[src/rtl/axis_video_crop.sv]
// AXI4-Stream video crop: passes a per-frame latched rectangular window, regenerates tuser/tlast.
// Optional statistics ports (frame_cnt, drop_cnt) are enabled by defining AXIS_VIDEO_CROP_STATS_EN.
module axis_video_crop #(
  parameter int DATA_WIDTH = 16,
  parameter int CNT_WIDTH  = 12
) (
  input  logic                  axis_video_aclk,
  input  logic                  axis_video_aresetn,
  input  logic [DATA_WIDTH-1:0] s_axis_video_tdata,
  input  logic                  s_axis_video_tvalid,
  output logic                  s_axis_video_tready,
  input  logic                  s_axis_video_tuser,
  input  logic                  s_axis_video_tlast,
  output logic [DATA_WIDTH-1:0] m_axis_video_tdata,
  output logic                  m_axis_video_tvalid,
  input  logic                  m_axis_video_tready,
  output logic                  m_axis_video_tuser,
  output logic                  m_axis_video_tlast,
  input  logic [CNT_WIDTH-1:0]  crop_x,
  input  logic [CNT_WIDTH-1:0]  crop_y,
  input  logic [CNT_WIDTH-1:0]  crop_w,
  input  logic [CNT_WIDTH-1:0]  crop_h,
  output logic                  frame_done,
  output logic                  line_trunc,
  output logic                  sof_resync
`ifdef AXIS_VIDEO_CROP_STATS_EN
  ,
  output logic [15:0]           frame_cnt,
  output logic [31:0]           drop_cnt
`endif
);

  localparam int CW1 = CNT_WIDTH + 1;
  localparam int EW  = DATA_WIDTH + 2;
  localparam logic [CNT_WIDTH-1:0] ONE  = CNT_WIDTH'(1);
  localparam logic [CW1-1:0]       ONE1 = CW1'(1);

  // Handshake: a beat transfers on any rising edge where valid and ready are both high;
  // the source holds data stable while valid is high and ready is low.

  typedef enum logic [1:0] {WAIT_SOF, ACTIVE, DONE} state_t;
  state_t state, state_nxt;

  logic [CNT_WIDTH-1:0] sh_x, sh_y, sh_w, sh_h;
  logic [CNT_WIDTH-1:0] col, row;
  logic                 line_open;

  logic                 beat, sof_beat, live, pass;
  logic [CNT_WIDTH-1:0] ex, ey, ew, eh, ecol, erow;
  logic [CW1-1:0]       x_end, y_end;
  logic                 in_col, in_row, last_col, last_row;
  logic                 out_user, out_last, trunc_eol, win_done, resync;
  logic [CNT_WIDTH-1:0] col_nxt, row_nxt;

  logic [EW-1:0]        mem [2];
  logic                 rd_ptr, wr_ptr;
  logic [1:0]           cnt, cnt_nxt;
  logic                 push, pop;
  logic [EW-1:0]        head;

  assign beat     = s_axis_video_tvalid & s_axis_video_tready;
  assign sof_beat = beat & s_axis_video_tuser;

  // An SOF beat is judged against the fresh crop inputs at position (0,0).
  always_comb begin
    ex   = sof_beat ? crop_x : sh_x;
    ey   = sof_beat ? crop_y : sh_y;
    ew   = sof_beat ? crop_w : sh_w;
    eh   = sof_beat ? crop_h : sh_h;
    ecol = sof_beat ? '0 : col;
    erow = sof_beat ? '0 : row;
  end

  always_comb begin
    x_end     = {1'b0, ex} + {1'b0, ew};
    y_end     = {1'b0, ey} + {1'b0, eh};
    in_col    = (ew != '0) && (ecol >= ex) && ({1'b0, ecol} < x_end);
    in_row    = (eh != '0) && (erow >= ey) && ({1'b0, erow} < y_end);
    last_col  = ({1'b0, ecol} == (x_end - ONE1));
    last_row  = ({1'b0, erow} == (y_end - ONE1));
    live      = sof_beat || (state == ACTIVE);
    pass      = beat && live && in_col && in_row;
    out_user  = (ecol == ex) && (erow == ey);
    out_last  = last_col | s_axis_video_tlast;
    trunc_eol = pass & s_axis_video_tlast & ~last_col;
    win_done  = pass & last_col & last_row;
    resync    = sof_beat && (state == ACTIVE) && ((col != '0) || (row != '0));
  end

  // Position counters saturate so an oversize source cannot wrap back into the window.
  always_comb begin
    col_nxt = col;
    row_nxt = row;
    if (beat && live) begin
      if (s_axis_video_tlast) begin
        col_nxt = '0;
        row_nxt = (&erow) ? erow : erow + ONE;
      end else begin
        col_nxt = (&ecol) ? ecol : ecol + ONE;
        row_nxt = erow;
      end
    end
  end

  always_comb begin
    state_nxt = state;
    if (sof_beat)
      state_nxt = win_done ? DONE : ACTIVE;
    else if ((state == ACTIVE) && win_done)
      state_nxt = DONE;
  end

  always_ff @(posedge axis_video_aclk) begin
    if (!axis_video_aresetn) begin
      state      <= WAIT_SOF;
      col        <= '0;
      row        <= '0;
      sh_x       <= '0;
      sh_y       <= '0;
      sh_w       <= '0;
      sh_h       <= '0;
      line_open  <= 1'b0;
      line_trunc <= 1'b0;
      frame_done <= 1'b0;
      sof_resync <= 1'b0;
    end else begin
      state      <= state_nxt;
      col        <= col_nxt;
      row        <= row_nxt;
      frame_done <= win_done;
      sof_resync <= resync;
      if (sof_beat) begin
        sh_x <= crop_x;
        sh_y <= crop_y;
        sh_w <= crop_w;
        sh_h <= crop_h;
      end
      if (pass)
        line_open <= ~out_last;
      else if (sof_beat)
        line_open <= 1'b0;
      // A restart with an open output line leaves that line unterminated downstream.
      if (trunc_eol || (resync && line_open))
        line_trunc <= 1'b1;
    end
  end

  // Two-entry output buffer; tready is registered from the next occupancy.
  assign push    = pass;
  assign pop     = m_axis_video_tvalid & m_axis_video_tready;
  assign cnt_nxt = cnt + {1'b0, push} - {1'b0, pop};
  assign head    = mem[rd_ptr];

  always_ff @(posedge axis_video_aclk) begin
    if (!axis_video_aresetn) begin
      cnt                 <= '0;
      rd_ptr              <= 1'b0;
      wr_ptr              <= 1'b0;
      s_axis_video_tready <= 1'b0;
    end else begin
      cnt                 <= cnt_nxt;
      s_axis_video_tready <= (cnt_nxt != 2'd2);
      if (push) wr_ptr <= ~wr_ptr;
      if (pop)  rd_ptr <= ~rd_ptr;
    end
  end

  always_ff @(posedge axis_video_aclk) begin
    if (push)
      mem[wr_ptr] <= {out_user, out_last, s_axis_video_tdata};
  end

  assign m_axis_video_tvalid = (cnt != 2'd0);
  assign m_axis_video_tuser  = m_axis_video_tvalid & head[EW-1];
  assign m_axis_video_tlast  = m_axis_video_tvalid & head[EW-2];
  assign m_axis_video_tdata  = m_axis_video_tvalid ? head[DATA_WIDTH-1:0] : '0;

`ifdef AXIS_VIDEO_CROP_STATS_EN
  always_ff @(posedge axis_video_aclk) begin
    if (!axis_video_aresetn) begin
      frame_cnt <= '0;
      drop_cnt  <= '0;
    end else begin
      if (win_done)
        frame_cnt <= frame_cnt + 16'd1;
      if (beat && !pass && (drop_cnt != '1))
        drop_cnt <= drop_cnt + 32'd1;
    end
  end
`endif

endmodule

[config.mk]
export PLATFORM = ihp-sg13g2
export DESIGN_NAME = axis_video_crop
export DESIGN_NICKNAME = d
export VERILOG_FILES = /design/src/rtl/axis_video_crop.sv
export SDC_FILE = /design/constraint.sdc
export NUM_CORES = 1
export LEC_CHECK = 0
export BUFFER_PORTS_ARGS = -buffer_cell sg13g2_buf_2
export CORE_ASPECT_RATIO = 0.7
export CORE_MARGIN = 20
export CORE_UTILIZATION = 55
export CTS_CLUSTER_SIZE = 7
export DETAILED_ROUTE_END_ITERATION = 12
export GPL_ROUTABILITY_DRIVEN = 1
export PLACE_DENSITY_LB_ADDON = 0.05
export SYNTH_ARGS = -nofsm -noshare
export SYNTH_HDL_FRONTEND = slang
export SYNTH_SLANG_ARGS = --single-unit
[constraint.sdc]
create_clock -name axis_video_aclk -period 6.53 [get_ports axis_video_aclk]
set_clock_uncertainty 0.2 [all_clocks]
set_input_delay 0.653 -clock axis_video_aclk [delete_from_list [all_inputs] [get_ports axis_video_aclk]]
set_output_delay 0.653 -clock axis_video_aclk [all_outputs]
set_load 0.01 [all_outputs]
After elaboration in Yosys (flattened, before gate mapping):

Memories as Yosys holds them, arrays and structs flattened. A register that Yosys moved wholly into a read port is not among the register bits.
Cells that the tools add are included.

* register bits: 83
* RAM bits: 36
* logic and storage cells: 92
* memories: 1

Memory list
* mem: depth 2, bits a word 18, rd ports 1, clocked after Yosys merged registers in 1, wr ports 1, RTL line 55 `logic [EW-1:0] mem [2];`

* add/subtract/negate cells: 8
* magnitude comparators: 4
* equality and inequality tests: 6
* mux-type cells: 20
* bitwise logic cells: 14
* reductions and logical operators: 24

Operators by type and width (number)
* 12-bit 2-to-1 mux: 10
* 12-bit nonzero test: 4
* 12-bit by 12-bit adder with 13-bit output: 2
* 12-bit by 13-bit == test with 1-bit output: 2
* 12-bit by 13-bit < comparator with 1-bit output: 2
* 13-bit by 1-bit subtractor with 13-bit output (second input constant): 2
* 12-bit by 1-bit adder with 12-bit output (second input constant): 2
* 12-bit == test: 2
* 12-bit greater-or-equal comparator: 2
* 12-bit AND reduction: 2
* 16-bit 2-to-1 mux: 1
* 1-bit logical AND: 12
* 1-bit AND: 9
* 1-bit 2-to-1 mux: 6
* 2-bit 2-to-1 mux: 3
* 2-bit nonzero test: 3
* 1-bit inverter: 4
* 1-bit logical OR: 3
* 2-bit by 1-bit adder with 2-bit output: 1
* 2-bit by 1-bit == test with 1-bit output (second input constant): 1
* 2-bit inequality test (second input constant): 1
* 2-bit by 1-bit subtractor with 2-bit output: 1
* 1-bit OR: 1

Depth between registers and ports, before layout:

* depth after elaboration: 13
* gate-level depth with buffers: 24
* depth with buffers taken out: 14

Least setup slack after synthesis:

OpenSTA, ideal clock, no wires.

* kind: input-to-reg
* start point: input s_axis_video_tuser
* end point: memory mem[0][16] (netlist bit)
* library setup time: 0.122 ns
* data arrival time: 2.947 ns
* setup slack: 3.261 ns
* cell stages on the path: 20
* buffers on the path: 6
* cell sequence: buf_16 > nand3_1 > buf_4 > or4_1 > a221oi_1 > and4_2 > nor2_1 > a221oi_1 > buf_4 > nor3_1 > a22oi_1 > nand2b_1 > a221oi_1 > and2_1 > a22oi_1 > buf_4 > nor2_2 > buf_8 > buf_16 > mux2_1

* cells in the longest elaborated chain, start to end: 9
* elaborated cells between the ends (all ways): 28
* classes of those cells: 3 x add/sub; 4 x order compare; 1 x eq/ne; 8 x mux; 2 x bitwise; 10 x reduce/logical

Ends and longest elaborated chain
* start, declared: RTL line 12 `input logic s_axis_video_tuser,`
* 1-bit AND (*): RTL line 62 `assign sof_beat = beat & s_axis_video_tuser;`
* parallel branches: the longest is 8 deep, another holds 12-bit by 12-bit adder with 13-bit output
* end, declared: RTL line 55

Every way passes the cells marked *.

Worst setup path after layout:

* start point: input s_axis_video_tvalid
* end point: memory mem[1][13] (netlist bit)

* cells in the longest elaborated chain, start to end: 10
* elaborated cells between the ends (all ways): 26
* classes of those cells: 2 x add/sub; 4 x order compare; 8 x mux; 2 x bitwise; 10 x reduce/logical

Ends and longest elaborated chain
* start, declared: RTL line 10 `input logic s_axis_video_tvalid,`
* 1-bit AND (*): RTL line 61 `assign beat = s_axis_video_tvalid & s_axis_video_tready;`
* 1-bit AND: RTL line 62
* 12-bit 2-to-1 mux (on tied branches)
* 12-bit by 12-bit adder with 13-bit output, or another cell as far along: RTL line 75 `x_end = {1'b0, ex} + {1'b0, ew};`
* 12-bit by 13-bit < comparator with 1-bit output / 1-bit logical AND (equally long branches): RTL line 77 `in_col = (ew != '0) && (ecol >= ex) && ({1'b0, ecol} < x_end);`
* 1-bit logical AND: RTL line 77
* 1-bit logical AND: RTL line 82 `pass = beat && live && in_col && in_row;`
* 1-bit logical AND (*): RTL line 82
* 1-bit 2-to-1 mux (*): RTL line 169 `if (push)`
* 1-bit 2-to-1 mux (implied by the code) (*): RTL line 170 `mem[wr_ptr] <= {out_user, out_last, s_axis_video_tdata};`

Every way passes the cells marked *; elsewhere a longest branch is shown, timed or not.

==> flow_summary.html <==
<table>
<tr><th>Metric</th><th>Value</th></tr>
<tr><th colspan="2">Status</th></tr>
<tr><td>Result of the run</td><td>finished, violations left</td></tr>
<tr><td>Violations in the final reports</td><td>max-fanout violations</td></tr>
<tr><th colspan="2">Clock network</th></tr>
<tr><td>Post-cts repair resize count</td><td>0</td></tr>
<tr><td>Maximum clock insertion buffer count</td><td>3</td></tr>
<tr><td>Worst-path clk slew</td><td>20 ps</td></tr>
<tr><td>H-tree levels</td><td>5</td></tr>
<tr><td>Hold-fix buffers at CTS</td><td>0</td></tr>
<tr><td>Root buffer cell</td><td>buf_8</td></tr>
<tr><td>Number of setup buffers added after CTS</td><td>0</td></tr>
<tr><td>Clock Latency Late Sink</td><td>370 ps</td></tr>
<tr><td>TritonCTS clock tree</td><td>built</td></tr>
<tr><td>Clock tree sinks</td><td>120</td></tr>
<tr><td>Clock buffers created by TritonCTS</td><td>49</td></tr>
<tr><th colspan="2">STA</th></tr>
<tr><td>Clock period minus worst slack</td><td>4340 ps</td></tr>
<tr><td>Setup repair after global routing missed its margin</td><td>false</td></tr>
<tr><td>Period utilisation layout</td><td>66.4%</td></tr>
<tr><td>Final hold violation count</td><td>0</td></tr>
<tr><td>Worst slew pin tran</td><td>572 ps</td></tr>
<tr><td>Max Fclk</td><td>231 MHz</td></tr>
<tr><td>Number of max-fanout violations in the final report</td><td>1</td></tr>
<tr><td>Final slew viol count</td><td>0</td></tr>
<tr><td>Total Negative Setup Slacks</td><td>0 ps</td></tr>
<tr><td>Max_slew headroom</td><td>77.2%</td></tr>
<tr><td>Setup Viol. Count Final</td><td>0</td></tr>
<tr><th colspan="2">Drt</th></tr>
<tr><td>Final ANT Viol Nets</td><td>0</td></tr>
<tr><td>Detailed Routing Iterations Pass 1</td><td>4</td></tr>
<tr><td>Total length of routed Metal3 wires</td><td>21.3 mm</td></tr>
<tr><td>Routed length per instance</td><td>26.8 um</td></tr>
<tr><td>Post-detailed-routing wire length</td><td>46.3 mm</td></tr>
<tr><td>Detail Route Metal4 WL</td><td>1.87 mm</td></tr>
<tr><td>Vias per Instance</td><td>6.41</td></tr>
<tr><td>DRC violation count after routing</td><td>0</td></tr>
<tr><td>Via count</td><td>11,100</td></tr>
<tr><td>Count of routing violations after the opening detailed-route iteration</td><td>764</td></tr>
<tr><td>Wire length the detailed router placed on Metal2</td><td>22.8 mm</td></tr>
<tr><th colspan="2">Floorplanning</th></tr>
<tr><td>Std-Cell Core Area</td><td>35,300 sq um</td></tr>
<tr><td># IOs</td><td>93</td></tr>
<tr><td>Initial core utilization</td><td>56.8%</td></tr>
<tr><td>Height of the die</td><td>200 um</td></tr>
<tr><td>Tap Count</td><td>0</td></tr>
<tr><td>Row count</td><td>41</td></tr>
<tr><td>Total Die Area</td><td>53,500 sq um</td></tr>
<tr><td>Horizontal extent of the die</td><td>268 um</td></tr>
<tr><th colspan="2">Critical path</th></tr>
<tr><td>Type of element launching the critical path</td><td>input pin</td></tr>
<tr><td>Register-to-Register Setup Slack</td><td>2240 ps</td></tr>
<tr><td>Cell-by-cell trace of the critical path</td><td>buf_2, nand3_1, buf_1, buf_1, or4_1, a221oi_1, and4_2, nor2_1, a221oi_1, buf_1, nor3_1, a22oi_1, nand2b_1, a221oi_1, nand2_2, o21ai_1, nand2_2, buf_1, mux2_1</td></tr>
<tr><td>Critical path endpoint</td><td>mem[1][13]$_DFFE_PP_</td></tr>
<tr><td>Cell repeated most along the worst path</td><td>buf_1</td></tr>
<tr><td>Nature of the critical path endpoint</td><td>flop</td></tr>
<tr><td>Critical path origin</td><td>s_axis_video_tvalid</td></tr>
<tr><td>Biggest cell delay along the critical path</td><td>350 ps</td></tr>
<tr><td>Reg2Reg Depth</td><td>18</td></tr>
<tr><td>Endpoint of the worst register-to-register path</td><td>mem[1][13]$_DFFE_PP_</td></tr>
<tr><td>Crit-path slowest cell</td><td>a221oi_1</td></tr>
<tr><td>Startpoint of the worst register-to-register path</td><td>s_axis_video_tready$_SDFF_PN0_</td></tr>
<tr><td>Largest fanout on the critical path</td><td>8</td></tr>
<tr><td>Arr. time, crit path</td><td>4390 ps</td></tr>
<tr><td>Type of the worst setup path</td><td>in2reg</td></tr>
<tr><td>Data required time at the worst endpoint</td><td>6580 ps</td></tr>
<tr><th colspan="2">Finish</th></tr>
<tr><td>Fraction of final layout cells with drive strength greater than 1</td><td>9.33%</td></tr>
<tr><td>Final layout net count</td><td>1,789</td></tr>
<tr><td>Layout overhead on the synthesized area</td><td>11.5%</td></tr>
<tr><td>Diodes inserted</td><td>0</td></tr>
<tr><th colspan="2">Logic synthesis</th></tr>
<tr><td>Number of different library cells in the post-synthesis netlist</td><td>43</td></tr>
<tr><td>Top area cells in the synthesized netlist</td><td>dfrbpq_1, a21oi_1, mux2_1, nand2_1, o21ai_1</td></tr>
<tr><td>Avg Inst Size Synth</td><td>13.3 sq um</td></tr>
<tr><td>Number of synthesized register bits</td><td>120</td></tr>
<tr><td>Cell accounting for the most synthesized area</td><td>dfrbpq_1</td></tr>
<tr><td>Library cell with the highest instance count after synthesis</td><td>nand2_1</td></tr>
<tr><td>Post-synth top flop</td><td>dfrbpq_1</td></tr>
<tr><td>Sequential share of the synthesized area</td><td>29.4%</td></tr>
<tr><td>Cell area after synthesis</td><td>20,000 sq um</td></tr>
<tr><td>Portion of synthesized cell area occupied by the leading cell type</td><td>29.4%</td></tr>
<tr><td>Top post-synthesis cells by count</td><td>nand2_1, a21oi_1, dfrbpq_1</td></tr>
<tr><td>YS warnings</td><td>1</td></tr>
<tr><td>Post-synthesis cell count</td><td>1,507</td></tr>
<tr><th colspan="2">Global route</th></tr>
<tr><td>Maximum number of pins on one net before global-route repair</td><td>17</td></tr>
<tr><td>Grt total ovfl</td><td>0</td></tr>
<tr><td>Antenna violations before repair</td><td>0</td></tr>
<tr><td>Wire length of the first global-routing pass</td><td>72.6 mm</td></tr>
<tr><td>Overall Global Routing Usage</td><td>11.4%</td></tr>
<tr><td>Vias in the first global route</td><td>11,100</td></tr>
<tr><th colspan="2">Pwr</th></tr>
<tr><td>Worst IR drop on VDD</td><td>2.46 mV</td></tr>
<tr><td>Leakage Power</td><td>0.914 uW</td></tr>
<tr><td>Power Dens Cells</td><td>110 nW/um^2</td></tr>
<tr><td>Design Power</td><td>2460 uW</td></tr>
<tr><th colspan="2">Flow run</th></tr>
<tr><td>Max-capacitance violation count</td><td>0</td></tr>
<tr><th colspan="2">Placement</th></tr>
<tr><td>Total half-perimeter wirelength after legalization and detailed placement</td><td>36.8 mm</td></tr>
<tr><td>Number of input and output port buffers inserted</td><td>92</td></tr>
<tr><td>Routability Congestion</td><td>0.514</td></tr>
<tr><th colspan="2">Worst hold path</th></tr>
<tr><td>Worst min-delay path category</td><td>reg2reg</td></tr>
</table>
cells by family after synthesis:
group,Yosys count,share of synthesized area (%)
AO/OA/AOI/OAI,368,18.8
XOR/XNOR,92,6.67
buffers and inverters,208,9.89
flip-flops,120,29.4
multiplexers,77,7.09
other,1,0.0362
AND/OR/NAND/NOR,641,28.1
registers in the layout (all words and copies together), names as in the netlist, 2 cells and up, named ones only:
signal	flops
cnt	2
col	12
mem	36
row	12
sh_h	12
sh_w	12
sh_x	12
sh_y	12
state	2
layout make-up:
type                       count  area [sq um]
multi-input combinational   1178         12200
sequential                   120          5880
inverter                      58           319
timing repair buffer         192          1560
clock inverter                 8          43.5
fill                        1914         12900
tie                          120           871
clock buffer                  49          1500
critical path, delay by kind of cell:
family	cells	cell delay, ps
AND/OR/NAND/NOR	8	1290
AO/OA/AOI/OAI	5	1280
buffers and inverters	5	970
multiplexers	1	180
through the flow:
stage	instances	cell area (sq um)	worst slack (ps)	hold slack (ps)	util (%)
after floorplan	1626	20900	3260	77.9	-
after global placement	1668	20800	1890	95.5	59.0
after detailed placement	1668	20800	1820	101	59.0
after CTS	1725	22300	2190	108	63.3
after global routing	1725	22300	1790	124	63.3
final	1725	22300	2190	111	63.3
metal layers:
metal / vias up / global-route usage (%) / part of all wire, %
Metal5: - / 0.172 / 0.52
Metal4: 16 / 0.641 / 4.0
Metal3: 313 / 18.8 / 46
Metal2: 5110 / 26.9 / 49
Metal1: 5626 / - / -
layout by cell type (no fill, tap or decap), drive strengths merged:
master  count
a221oi     46
nor2b      17
dfrbpq    120
and3       19
nand3b      5
nand2b     52
and2       51
nand3      62
and4       10
or2        31
a22oi      37
buf       241
mux4        1
a21oi     159
xor2       34
mux2       76
or4         3
nor4       31
nand4      16
a21o       29
nor2      121
xnor2      58
nor3       38
inv        66
o21ai      97
or3        14
tiehi     120
nand2     171
power breakdown:
group          internal, uW  switching [uW]  total, uW
clock                   729             308       1040
sequential             1070            26.9       1100
combinational           141             187        328
total                  1940             522       2460
worst min-delay path by stage:
stage                          startpoint                    end  slack, ps  cells after the start
global placement    state[1]$_SDFFE_PN0P_  state[1]$_SDFFE_PN0P_        100                      2
detailed placement  state[1]$_SDFFE_PN0P_  state[1]$_SDFFE_PN0P_        100                      2
finish              state[1]$_SDFFE_PN0P_  state[1]$_SDFFE_PN0P_        110                      2
CTS                 state[1]$_SDFFE_PN0P_  state[1]$_SDFFE_PN0P_        110                      2
global route        state[1]$_SDFFE_PN0P_  state[1]$_SDFFE_PN0P_        120                      2
floorplan           state[1]$_SDFFE_PN0P_  state[1]$_SDFFE_PN0P_         80                      2
No activity file was read; power rests on OpenSTA's default activity.
